## src/rtl/chess_board_store.sv

```systemverilog
// ---------------------------------------------------------------------------
// chess_board_store
//
// Board-state store and single-move executor for the chess game. Holds one
// 4-bit piece code {color, type[2:0]} per square, writes the start position
// after reset or on clear_req, and executes src->dst moves through a
// req/done handshake. A registered read port serves the renderer.
//
// Optional feature macro: CHESS_BOARD_UNDO_EN (one-level undo history).
//
// Ports:
//   ClkPort     in   system clock
//   Reset       in   asynchronous active-low reset
//   clear_req   in   re-initialise the board (sampled in IDLE only)
//   init_busy   out  start position being written
//   move_ready  out  high only in IDLE
//   move_req    in   start a move (sampled when move_ready=1)
//   move_src    in   source square {row, col}
//   move_dst    in   destination square {row, col}
//   move_done   out  one-cycle completion pulse
//   move_err    out  1 = move rejected, board unchanged (valid with move_done)
//   captured    out  piece previously on dst (valid with move_done)
//   rd_addr     in   display/query square
//   rd_data     out  piece at rd_addr, one-cycle latency
//   undo_req    in   (CHESS_BOARD_UNDO_EN) undo the last legal move
//   undo_valid  out  (CHESS_BOARD_UNDO_EN) history holds an undoable move
// ---------------------------------------------------------------------------
module chess_board_store #(
  parameter int ROW_BITS = 3,
  parameter int COL_BITS = 3
) (
  input  logic                         ClkPort,
  input  logic                         Reset,
  input  logic                         clear_req,
  output logic                         init_busy,
  output logic                         move_ready,
  input  logic                         move_req,
  input  logic [ROW_BITS+COL_BITS-1:0] move_src,
  input  logic [ROW_BITS+COL_BITS-1:0] move_dst,
  output logic                         move_done,
  output logic                         move_err,
  output logic [3:0]                   captured,
  input  logic [ROW_BITS+COL_BITS-1:0] rd_addr,
  output logic [3:0]                   rd_data
`ifdef CHESS_BOARD_UNDO_EN
  ,
  input  logic                         undo_req,
  output logic                         undo_valid
`endif
);

  localparam int SQ_W   = ROW_BITS + COL_BITS;
  localparam int NUM_SQ = 2 ** SQ_W;
  localparam int ROWS   = 2 ** ROW_BITS;

  localparam logic [ROW_BITS-1:0] ROW_WHITE_PAWN = ROW_BITS'(ROWS - 2);
  localparam logic [ROW_BITS-1:0] ROW_WHITE_BACK = ROW_BITS'(ROWS - 1);

  typedef enum logic [2:0] {
    INIT   = 3'd0,
    IDLE   = 3'd1,
    MV_RD  = 3'd2,
    MV_WR  = 3'd3,
    MV_CLR = 3'd4,
    DONE   = 3'd5,
    UN_SRC = 3'd6,
    UN_DST = 3'd7
  } stateT;

  stateT            state, stateNext;
  logic [SQ_W-1:0]  initCnt;
  logic [SQ_W-1:0]  srcSq, dstSq;
  logic [3:0]       srcPiece, dstPiece;
  logic             moveIllegal;
  logic             errNext;
  logic [3:0]       capNext;

  logic             wrEn;
  logic [SQ_W-1:0]  wrAddr;
  logic [3:0]       wrData;

  logic [3:0]       board [0:NUM_SQ-1];

`ifdef CHESS_BOARD_UNDO_EN
  logic [SQ_W-1:0]  histSrc, histDst;
  logic [3:0]       histMoved, histCaptured;
`endif

  // Start-position piece for a square; back-rank order repeats every 8 columns.
  function automatic logic [3:0] startPiece(input logic [SQ_W-1:0] sq);
    logic [ROW_BITS-1:0] row;
    logic [2:0]          col8;
    logic [2:0]          backType;
    row  = sq[SQ_W-1:COL_BITS];
    col8 = 3'(sq[COL_BITS-1:0]);
    case (col8)
      3'd0:    backType = 3'b100;  // rook
      3'd1:    backType = 3'b010;  // knight
      3'd2:    backType = 3'b011;  // bishop
      3'd3:    backType = 3'b101;  // queen
      3'd4:    backType = 3'b110;  // king
      3'd5:    backType = 3'b011;  // bishop
      3'd6:    backType = 3'b010;  // knight
      default: backType = 3'b100;  // rook
    endcase
    if (row == '0)                  startPiece = {1'b1, backType};
    else if (row == ROW_BITS'(1))   startPiece = 4'b1001;
    else if (row == ROW_WHITE_PAWN) startPiece = 4'b0001;
    else if (row == ROW_WHITE_BACK) startPiece = {1'b0, backType};
    else                            startPiece = 4'b0000;
  endfunction

  // Rejection rules: null move, empty source, or landing on an own piece.
  assign moveIllegal = (srcSq == dstSq) ||
                       (srcPiece[2:0] == 3'b000) ||
                       ((srcPiece[3] == dstPiece[3]) && (dstPiece[2:0] != 3'b000));

  assign init_busy  = (state == INIT);
  assign move_ready = (state == IDLE);
  assign move_done  = (state == DONE);

  // Next-state, write-port and result selection.
  always_comb begin
    stateNext = state;
    wrEn      = 1'b0;
    wrAddr    = initCnt;
    wrData    = 4'b0000;
    errNext   = 1'b0;
    capNext   = captured;
    case (state)
      INIT: begin
        wrEn   = 1'b1;
        wrAddr = initCnt;
        wrData = startPiece(initCnt);
        if (initCnt == '1) stateNext = IDLE;
      end
      IDLE: begin
        if (clear_req) begin
          stateNext = INIT;
        end
`ifdef CHESS_BOARD_UNDO_EN
        else if (undo_req) begin
          if (undo_valid) begin
            stateNext = UN_SRC;
          end else begin
            stateNext = DONE;
            errNext   = 1'b1;
            capNext   = 4'b0000;
          end
        end
`endif
        else if (move_req) begin
          stateNext = MV_RD;
        end
      end
      MV_RD: begin
        if (moveIllegal) begin
          stateNext = DONE;
          errNext   = 1'b1;
          capNext   = 4'b0000;
        end else begin
          stateNext = MV_WR;
        end
      end
      MV_WR: begin
        wrEn      = 1'b1;
        wrAddr    = dstSq;
        wrData    = srcPiece;
        stateNext = MV_CLR;
      end
      MV_CLR: begin
        wrEn      = 1'b1;
        wrAddr    = srcSq;
        wrData    = 4'b0000;
        stateNext = DONE;
        errNext   = 1'b0;
        capNext   = dstPiece;
      end
`ifdef CHESS_BOARD_UNDO_EN
      UN_SRC: begin
        wrEn      = 1'b1;
        wrAddr    = histSrc;
        wrData    = histMoved;
        stateNext = UN_DST;
      end
      UN_DST: begin
        wrEn      = 1'b1;
        wrAddr    = histDst;
        wrData    = histCaptured;
        stateNext = DONE;
        errNext   = 1'b0;
        capNext   = 4'b0000;
      end
`endif
      DONE:    stateNext = IDLE;
      default: stateNext = INIT;
    endcase
  end

  // Board array: single write port, no reset (INIT rewrites every square).
  always_ff @(posedge ClkPort) begin
    if (wrEn) board[wrAddr] <= wrData;
  end

  always_ff @(posedge ClkPort or negedge Reset) begin
    if (!Reset) begin
      state    <= INIT;
      initCnt  <= '0;
      srcSq    <= '0;
      dstSq    <= '0;
      srcPiece <= 4'b0000;
      dstPiece <= 4'b0000;
      move_err <= 1'b0;
      captured <= 4'b0000;
      rd_data  <= 4'b0000;
    end else begin
      state   <= stateNext;
      // Same-cycle write to rd_addr is not forwarded: the old value is returned.
      rd_data <= board[rd_addr];
      if (state == INIT) initCnt <= initCnt + 1'b1;  // wraps to 0 on exit
      if (state == IDLE && clear_req) initCnt <= '0;
      // Source and destination are read on acceptance so both pieces are
      // available for the legality check in MV_RD.
      if (state == IDLE && stateNext == MV_RD) begin
        srcSq    <= move_src;
        dstSq    <= move_dst;
        srcPiece <= board[move_src];
        dstPiece <= board[move_dst];
      end
      // Results only change when a new completion is signalled.
      if (stateNext == DONE) begin
        move_err <= errNext;
        captured <= capNext;
      end
    end
  end

`ifdef CHESS_BOARD_UNDO_EN
  always_ff @(posedge ClkPort or negedge Reset) begin
    if (!Reset) begin
      histSrc      <= '0;
      histDst      <= '0;
      histMoved    <= 4'b0000;
      histCaptured <= 4'b0000;
      undo_valid   <= 1'b0;
    end else begin
      if (state == MV_RD && !moveIllegal) begin
        histSrc      <= srcSq;
        histDst      <= dstSq;
        histMoved    <= srcPiece;
        histCaptured <= dstPiece;
        undo_valid   <= 1'b1;
      end
      if (state == UN_DST || state == INIT) undo_valid <= 1'b0;
    end
  end
`endif

endmodule

```

## config.mk

```make
export PLATFORM = asap7
export DESIGN_NAME = chess_board_store
export DESIGN_NICKNAME = d
export VERILOG_FILES = /design/src/rtl/chess_board_store.sv
export SDC_FILE = /design/constraint.sdc
export NUM_CORES = 1
export LEC_CHECK = 0
export ABC_AREA = 1
export ABC_CLOCK_PERIOD_IN_PS = 660
export BUFFER_PORTS_ARGS = -buffer_cell BUFx2_ASAP7_75t_R
export CORE_MARGIN = 1
export CORE_UTILIZATION = 43
export CORNER = WC
export CTS_CLUSTER_SIZE = 8
export DETAILED_ROUTE_END_ITERATION = 8
export PLACE_DENSITY = 0.64
export SLEW_MARGIN = 10
export SYNTH_ARGS = -nofsm -noshare
export SYNTH_HDL_FRONTEND = slang
export SYNTH_SLANG_ARGS = --single-unit
```

## constraint.sdc

```tcl
# times in ps, capacitances in fF
create_clock -name ClkPort -period 660 [get_ports ClkPort]
set_input_delay 66 -clock ClkPort [delete_from_list [all_inputs] [get_ports ClkPort]]
set_output_delay 66 -clock ClkPort [all_outputs]
set_load 0.5 [all_outputs]
```

# After elaboration in Yosys (flattened, before gate mapping)
# Memories as Yosys holds them, arrays and structs flattened. A register that Yosys moved wholly into a read port is not among the register bits.
# Index checks and enable logic that the tools add are counted.
dict set report totals {
  register_bits 26
  mem_bits_rw 256
  in_bits 22
  wordCells 67
  mem_count 1
}
# name depth width read_ports rd_clocked_by_memory_dff write_ports line
set mem_list {}
lappend mem_list {board 64 4 3 3 1 82} ;# logic [3:0] board [0:NUM_SQ-1];
dict set report op_classes {
  add_sub_neg 1
  n_eq_ne 20
  mux 21
  reduce_logical 18
}
# op n
set ops {}
lappend ops {{3-bit equality test (second input constant)} 8}
lappend ops {{3-bit 2-to-1 mux} 6}
lappend ops {{3-bit case mux with 6 select lines} 1}
lappend ops {{4-bit case mux with 2 select lines} 2}
lappend ops {{3-bit by 2-bit equality test with 1-bit output (second input constant)} 5}
lappend ops {{4-bit 2-to-1 mux} 3}
lappend ops {{6-bit 2-to-1 mux} 2}
lappend ops {{3-bit case mux with 4 select lines} 1}
lappend ops {{6-bit case mux with 2 select lines} 1}
lappend ops {{3-bit by 1-bit equality test with 1-bit output (second input constant)} 3}
lappend ops {{3-bit logical NOT} 3}
lappend ops {{6-bit by 1-bit adder with 6-bit output (second input constant)} 1}
lappend ops {{6-bit equality test} 1}
lappend ops {{6-bit equality test (second input constant)} 1}
lappend ops {{1-bit 2-to-1 mux} 5}
lappend ops {{2-bit nonzero test} 2}
lappend ops {{2-bit OR reduction} 2}
lappend ops {{1-bit logical AND} 3}
lappend ops {{1-bit logical NOT} 3}
lappend ops {{3-bit AND reduction} 1}
lappend ops {{3-bit nonzero test} 1}
lappend ops {{3-bit OR reduction} 1}
lappend ops {{1-bit logical OR} 2}
lappend ops {{2-bit inequality test (second input constant)} 1}
lappend ops {{1-bit equality test} 1}

# Depth between registers and ports, before layout
# Gate-level depths: netlist of run 1.
dict set report logic_depth {
  ltp_word 8
  depth_mapped 14
  mapped_depth_nobuf 12
}

# Worst setup path before layout of run 1
# No wires, ideal clock.
dict set report synth_timing {
  path_kind {reg2reg}
  start {register state[0]}
  end {memory board[39][1]}
  setup_time_ps 29.9
  t_arrival_ps 542.9
  path_slack_ps 87.3
  stages_incl_launch_ff 13
  period_less_slack_ps 572.7
  path_cell_list {DFFASRHQNx1 INVx3 AND3x1 BUFx6f NOR2x2 NAND2x1 NAND2x2 INVx3 NOR2x1 NAND2x2 BUFx3 OAI21x1 OAI21x1}
}
dict set report synth_via {
  elab_chain_len 5
  elab_cells_between_ends 9
  classes_between {eq/ne: 2; mux: 5; reduce/logical: 2}
}
# element line
set synth_rtl {}
lappend synth_rtl {{from (decl)} 70} ;# stateT state, stateNext;
lappend synth_rtl {{from (signal assigned)} 217} ;# state <= stateNext;
lappend synth_rtl {{3-bit equality test (tied with other cells)} 130} ;# case (state)
lappend synth_rtl {{3-bit OR reduction (no line)} -}
lappend synth_rtl {{1-bit 2-to-1 mux} 130}
lappend synth_rtl {{1-bit 2-to-1 mux} 202} ;# if (wrEn) board[wrAddr] <= wrData;
lappend synth_rtl {{1-bit 2-to-1 mux (implied by the code)} 202}
lappend synth_rtl {{to (decl)} 82}
# Parallel ways exist; a longest one is shown, timed or not.

# Final worst setup path of run 1
dict set report layout_timing {
  start {register state[2]}
  end {memory board[7][3]}
}
# Same word-level chain as after synthesis.

==> flow_summary.yaml, run 1 <==
floorplanning:
  rows: 104
  dieArea_um2: 923
  dieWidth_um: 30.4
  start_util: 0.435
  core_area_um2: 796
  fp.dieH_um: 30.4
  boundaryPins: 34
layout:
  nets: 3006
  nFillCells: 4025
  final_cells: 3255
  n_antenna_cell: 0
  final_layout_size_suffix_gt1_frac: 0.161
  syn_to_final_growth_pct: 5.88
setup_path:
  crit_arrival_ps: 760
  reg2reg_from: "state[2]$_DFF_PN0_"
  critPathLaunch: "state[2]$_DFF_PN0_"
  end_kind: "flop"
  r2r_cells: 12
  worstPathMaxFanout: 8
  cp-start-kind: "flop"
  critPathKind: "reg -> reg"
  r2r_slack_ps: 15
  crit_required_ps: 775
  crit-reg2reg-capture: "board[7][3]$_DFFE_PP_"
  crit_path_end: "board[7][3]$_DFFE_PP_"
sta:
  final.setup.tns_ps: 0
  finalSetupViolCount: 0
  max_freq_mhz: 1550
  final_hold_viol_count: 0
  setup_ws_ps: 15.1
  timing.slew.headroom: 0.175
  slew_violations: 0
  worstMarginPinSlew_ps: 264
  min_period_over_period: 0.977
  skew_ps: 13.4
  fin_crit_ps: 645
detailed_routing:
  postRouteAntennaNets: 0
  viasPerCell: 8.62
  drc: 0
  drt_iter0_drc: 468
  dr.pass1.iters: 4
  detail_route.wl_per_cell_um: 3.26
  routed_wl_um: 10600
  vias: 28050
global_routing:
  track_usage: 0.136
  grt_max_degree: 71
  grt_overflow: 0
  grt_pass1_vias: 24038
  grt_pass1_wl_um: 15300
power:
  p_total_w: 0.00289
  power.leakage_nw: 4110
  power.density_nw_per_um2: 7880
  ir_drop_mv: 4.30
logic_synthesis:
  netlist_instances: 2989
  syn_avg_cell_area_um2: 0.116
  syn_area_um2: 346
  ys_seq_area_frac: 0.257
  synth.distinct_cells: 38
  ys_ff_latch: 294
  yosys_warnings: 1
cts:
  cts_made_buffers: 42
  clkTransAtPathRegs_ps: 16
  htree_levels: 2
  cts_root_buf: "BUFx8"
  cts_tree: "built"
  clk_latency_ps: 137
  clock_sinks: 294
  cts_buffer_depth: 3
worst_hold_path:
  worstHoldPathCells: 4
  hold_path.class: "in -> reg"
placement:
  gp_congestion: 0.610
  dp_hpwl_um: 7130
  pre_cts_slack_ps: 15.0
  port_buffers: 33
  place_inst: 3179
run:
  cap_violations: 0
run_status:
  status: "finished, final reports clean"
[repair_timing]
item                                    4_1_cts  5_1_grt
endpoints found under the setup margin        0      140
resized for setup                             0       12
hold buffers                                 10        0
hold endpoints to repair                     18        0
setup buffers                                 0       12
[critical path: stages, from the launching register on]
cell	delay, ps
DFFASRHQNx1	114
INVx2	35
NAND2x2	28
NOR2x2	45
NOR2x2	48
NAND2x1	45
INVx1	23
OAI21x1	47
INVx2	40
NAND2x2	32
INVx2	53
NAND2x1	77
OAI21x1	27
[state kept, by name, summed over array words and instances (netlist names)]
name / count
board: 256
dstPiece: 4
srcSq: 6
state: 3
move_err: 1
dstSq: 6
srcPiece: 4
rd_data: 4
initCnt: 6
captured: 4
[placed cells by master (no fill, tap or decap), types with 35 or more instances in the layout]
| cell type | netlist | routed |
|---|---|---|
| AND2x2 | 47 | 47 |
| AO21x1 | 307 | 307 |
| AOI21x1 | 261 | 261 |
| BUFx16f | 0 | 40 |
| BUFx2 | 190 | 84 |
| DFFASRHQNx1 | 38 | 38 |
| DFFHQNx1 | 256 | 256 |
| INVx1 | 309 | 294 |
| NAND2x1 | 320 | 317 |
| NAND2x2 | 32 | 35 |
| NAND3x1 | 44 | 43 |
| NOR2x1 | 231 | 231 |
| OA21x2 | 137 | 137 |
| OAI21x1 | 660 | 660 |
| TIEHIx1 | 1 | 38 |
[metrics by stage]
| stage | utilization | hold slack (ps) | cell area, um2 |
|---|---|---|---|
| after floorplan | - | 37.8 | 348 |
| after global placement | 0.440 | 74.4 | 350 |
| after detailed placement | 0.440 | 75.5 | 350 |
| after CTS | 0.459 | 2.06 | 365 |
| after global routing | 0.461 | 3.67 | 367 |
| final | 0.461 | 9.23 | 367 |
[worst min path at each step]
stage / from / end / slack [ps]
6_report: clear_req / initCnt[0]$_DFFE_PN0P_ / 9
3_5_place_dp: Reset / dstSq[3]$_DFFE_PN0P_ / 75
3_3_place_gp: Reset / dstSq[3]$_DFFE_PN0P_ / 74
5_1_grt: move_dst[0] / dstSq[0]$_DFFE_PN0P_ / 4
2_1_floorplan: Reset / captured[0]$_DFFE_PN0P_ / 38
4_1_cts: clear_req / initCnt[0]$_DFFE_PN0P_ / 2
[cell families (layout without fill, tap and decap cells)]
| family | after synthesis | count (layout) | synth area share |
|---|---|---|---|
| buffers and inverters | 568 | 536 | 0.0982 |
| AOI/OAI and AO/OA | 1393 | 1393 | 0.440 |
| DFF | 294 | 294 | 0.257 |
| other | 1 | 38 | 0.000126 |
| xor gates and xnor gates | 6 | 6 | 0.00278 |
| and+or+nand+nor | 727 | 727 | 0.202 |
[layout make-up]
type                    count  area, um2  share of cell area
tie cells                  38       1.66             0.00453
repair buffers            158       15.4              0.0420
clock buffers              54       14.4              0.0393
multi-input cells        2126        224               0.610
flip-flops and latches    294       89.1               0.243
inverters                 324       15.1              0.0411
well taps                 261       7.61              0.0208
[synth_stat cells]
master / instances / share of area
AOI22x1: 11 / 0.0046
BUFx6f: 4 / 0.0017
INVx5: 1 / 0.00029
INVx4: 2 / 0.00051
BUFx4: 6 / 0.0018
NAND3x1: 44 / 0.020
NAND2x2: 32 / 0.013
OAI22x1: 9 / 0.0038
BUFx3: 35 / 0.0088
BUFx2: 190 / 0.040
AO32x1: 2 / 0.00067
DFFASRHQNx1: 38 / 0.042
AO21x1: 307 / 0.078
NAND3x2: 2 / 0.0017
AOI211x1: 5 / 0.0025
INVx3: 6 / 0.0013
TIEHIx1: 1 / 0.00013
AND4x1: 1 / 0.00029
OA21x2: 137 / 0.040
AOI21x1: 261 / 0.088
BUFx5: 3 / 0.0010
OR3x1: 21 / 0.0053
NOR2x2: 12 / 0.0051
AND3x1: 14 / 0.0035
NAND2x1: 320 / 0.081
OAI21x1: 660 / 0.22
XNOR2x2: 4 / 0.0019
BUFx12f: 2 / 0.0015
INVx1: 309 / 0.039
OA211x2: 1 / 0.00034
DFFHQNx1: 256 / 0.22
NOR2x1: 231 / 0.058
BUFx4f: 4 / 0.0013
NOR3x1: 1 / 0.00046
XOR2x2: 2 / 0.00093
INVx2: 6 / 0.0010
OR4x1: 2 / 0.00059
AND2x2: 47 / 0.012
[per-layer routing]
| layer | wire [um] | vias to the layer above | global-route usage |
|---|---|---|---|
| M5 | 226 | 8 | 0.0212 |
| M1 | - | 9866 | - |
| M4 | 1530 | 209 | 0.0415 |
| M3 | 5090 | 2422 | 0.273 |
| M2 | 3760 | 15541 | 0.324 |
| M6 | 2 | 4 | 0 |
| M7 | 5 | - | 0.000599 |
[where the power goes]
group	switching (W)	internal (W)	total, W
registers	0.000117	0.000685	0.000802
logic	0.00108	0.000462	0.00154
clock network	0.000189	0.000354	0.000544
(Power assumes the default switching activity.)
==> run 2, diff against run 1 <==
Settings changed: ABC_AREA 1 to 0.
==> run 2 against run 1 <==
Critical path depth down 2. Count of clock-buffer cells in the layout grew 1. Combinational power down 91%. Setup slack better by 3.2 ps. Hold slack better by 2.7 ps. Critical endpoint is now board[20][2]$_DFFE_PP_. Largest power group is now the clock network.
==> flow_summary.yaml, run 2 <==
placement:
  place_inst: 2770
  port_buffers: 33
  gp_congestion: 0.627
  dp_hpwl_um: 6170
layout:
  nets: 2602
  syn_to_final_growth_pct: 4.19
  nFillCells: 3453
  most-common-layout-cells: "NAND2x1, OA211x2, OA21x2"
  n_antenna_cell: 0
  final_cells: 2837
  final_layout_size_suffix_gt1_frac: 0.369
  top_register: "board"
  final_common_cell: "NAND2x1"
  largest_reg_flops: 256
detailed_routing:
  drt_iter0_drc: 778
  dr.pass1.iters: 5
  viasPerCell: 9.04
  postRouteAntennaNets: 0
  routed_wl_um: 9390
  detail_route.wl_per_cell_um: 3.31
  drc: 0
  vias: 25645
logic_synthesis:
  ys_seq_area_frac: 0.292
  yosys.area_share.adder: 0
  yosysTopAreaCellShare: 0.245
  synthArstFlopShare: 0.129
  netlist_top_cells_count: "NAND2x1, OA211x2, OA21x2"
  synth_area_leaders: "DFFHQNx1, NAND2x1, OA211x2, OA21x2, OR3x1"
  yosysMostFrequentCell: "NAND2x1"
  netlist_instances: 2644
  syn_area_um2: 305
  post_synth_xor_area_fraction: 0.00579
  synth_comb_area_leader: "compound AO/OA/AOI/OAI gates"
  synth_compound_area_frac: 0.302
  ys_ff_latch: 294
  synth_flop_cell: "DFFHQNx1"
  yosys.area_share.simple: 0.293
  syn_avg_cell_area_um2: 0.115
  yosysTopAreaCell: "DFFHQNx1"
  synth.distinct_cells: 42
  yosys_warnings: 1
setup_path:
  crit_arrival_ps: 761
  crit_required_ps: 779
  cp-start-kind: "flop"
  worstPathMaxFanout: 20
  critPathKind: "reg -> reg"
  end_kind: "flop"
cts:
  clkTransAtPathRegs_ps: 16
  cts_buffer_depth: 3
  clk_latency_ps: 136
  postCtsSetupBuffers: 0
  cts_root_buf: "BUFx8"
  clock_sinks: 294
  cts_made_buffers: 42
  htree_levels: 2
  cts_tree: "built"
sta:
  worstMarginPinSlew_ps: 244
  slew_violations: 0
  min_period_over_period: 0.972
  fin_crit_ps: 642
  timing.slew.headroom: 0.238
  final.setup.tns_ps: 0
  rsz0062_at_grt: "no"
  final_hold_viol_count: 0
  max_freq_mhz: 1560
  skew_ps: 12.5
  finalSetupViolCount: 0
floorplanning:
  start_util: 0.434
  rows: 98
  dieWidth_um: 28.6
  fp.dieH_um: 28.6
  core_area_um2: 703
  dieArea_um2: 819
  boundaryPins: 34
global_routing:
  grt_max_degree: 65
  grt_pass1_vias: 22049
  track_usage: 0.132
  grt_pass1_wl_um: 13300
  grt_overflow: 0
run_status:
  status: "finished, final reports clean"
power:
  power.leakage_nw: 4190
  ir_drop_mv: 2.20
  power.density_nw_per_um2: 3400
worst_hold_path:
  hold_path.class: "in -> reg"
run:
  cap_violations: 0
## run 2: final cells by class
class | count | area, um2 | area share
clock buffers | 55 | 14.5 | 0.0456
inverters | 233 | 10.3 | 0.0324
multi-input cells | 1844 | 183 | 0.576
flip-flops and latches | 294 | 89.1 | 0.280
well taps | 246 | 7.17 | 0.0226
tie cells | 38 | 1.66 | 0.00523
repair buffers | 127 | 11.9 | 0.0375
## run 2: path summary, 6_finish.rpt
path,cells after the start,slack [ps],startpoint,to
max,10,18,state[1]$_DFF_PN0_,board[20][2]$_DFFE_PP_
min in group asynchronous,5,21,Reset,srcSq[0]$_DFFE_PN0P_
max in group asynchronous,6,565,Reset,srcSq[1]$_DFFE_PN0P_
min,4,12,clear_req,initCnt[2]$_DFFE_PN0P_
max reg2reg,10,18,state[1]$_DFF_PN0_,board[20][2]$_DFFE_PP_
min reg2reg,1,85,captured[3]$_DFFE_PN0P_,captured[3]$_DFFE_PN0P_
## run 2: cells by family after synthesis
| family | count (synthesis) |
|---|---|
| simple gates | 1001 |
| flops | 294 |
| compound gates | 832 |
| buf+inv | 505 |
| other cells | 1 |
| xor+xnor | 11 |
## run 2: where the power goes
part	leakage (nW)	switching, W	internal [W]
registers	796	0.000000204	0.000405
logic	3080	0.0000727	0.0000587
clock network	310	0.000185	0.000355
## run 2: through the flow
step / setup slack (ps) / instance area, um2 / power (W) / hold WS, ps / utilization
detailed placement: 45.3 / 302 / 0.000545 / 84.9 / 0.430
CTS: 38.6 / 317 / 0.00108 / 3.89 / 0.451
floorplan: 133 / 306 / 0.000522 / 37.8 / -
global placement: 49.2 / 302 / 0.000545 / 84.2 / 0.430
global route: 7.86 / 318 / 0.00110 / 4.81 / 0.452
finish: 18.3 / 318 / 0.00108 / 11.9 / 0.452
## run 2: critical path: stages (launching register included)
cell,delay [ps]
DFFASRHQNx1,92
BUFx2,59
OR2x2,58
OA22x2,44
AO21x1,38
NAND2x1,51
BUFx3,66
OR3x1,37
BUFx3,58
NOR2x1,56
OA21x2,52
## run 2: what timing repair did
| action | 4_1_cts | 5_1_grt |
|---|---|---|
| hold buffers | 7 | 3 |
| hold endpoints to repair | 51 | 9 |
| resized for setup | 0 | 0 |
## run 2: routing by layer
metal,wire [um],up-vias,share of wire,GRT usage
M7,0,-,0,0
M5,287,4,0.031,0.0292
M3,4520,2181,0.48,0.266
M6,2,0,0.00021,0
M1,-,9008,-,-
M2,3220,14201,0.34,0.302
M4,1360,251,0.14,0.0431
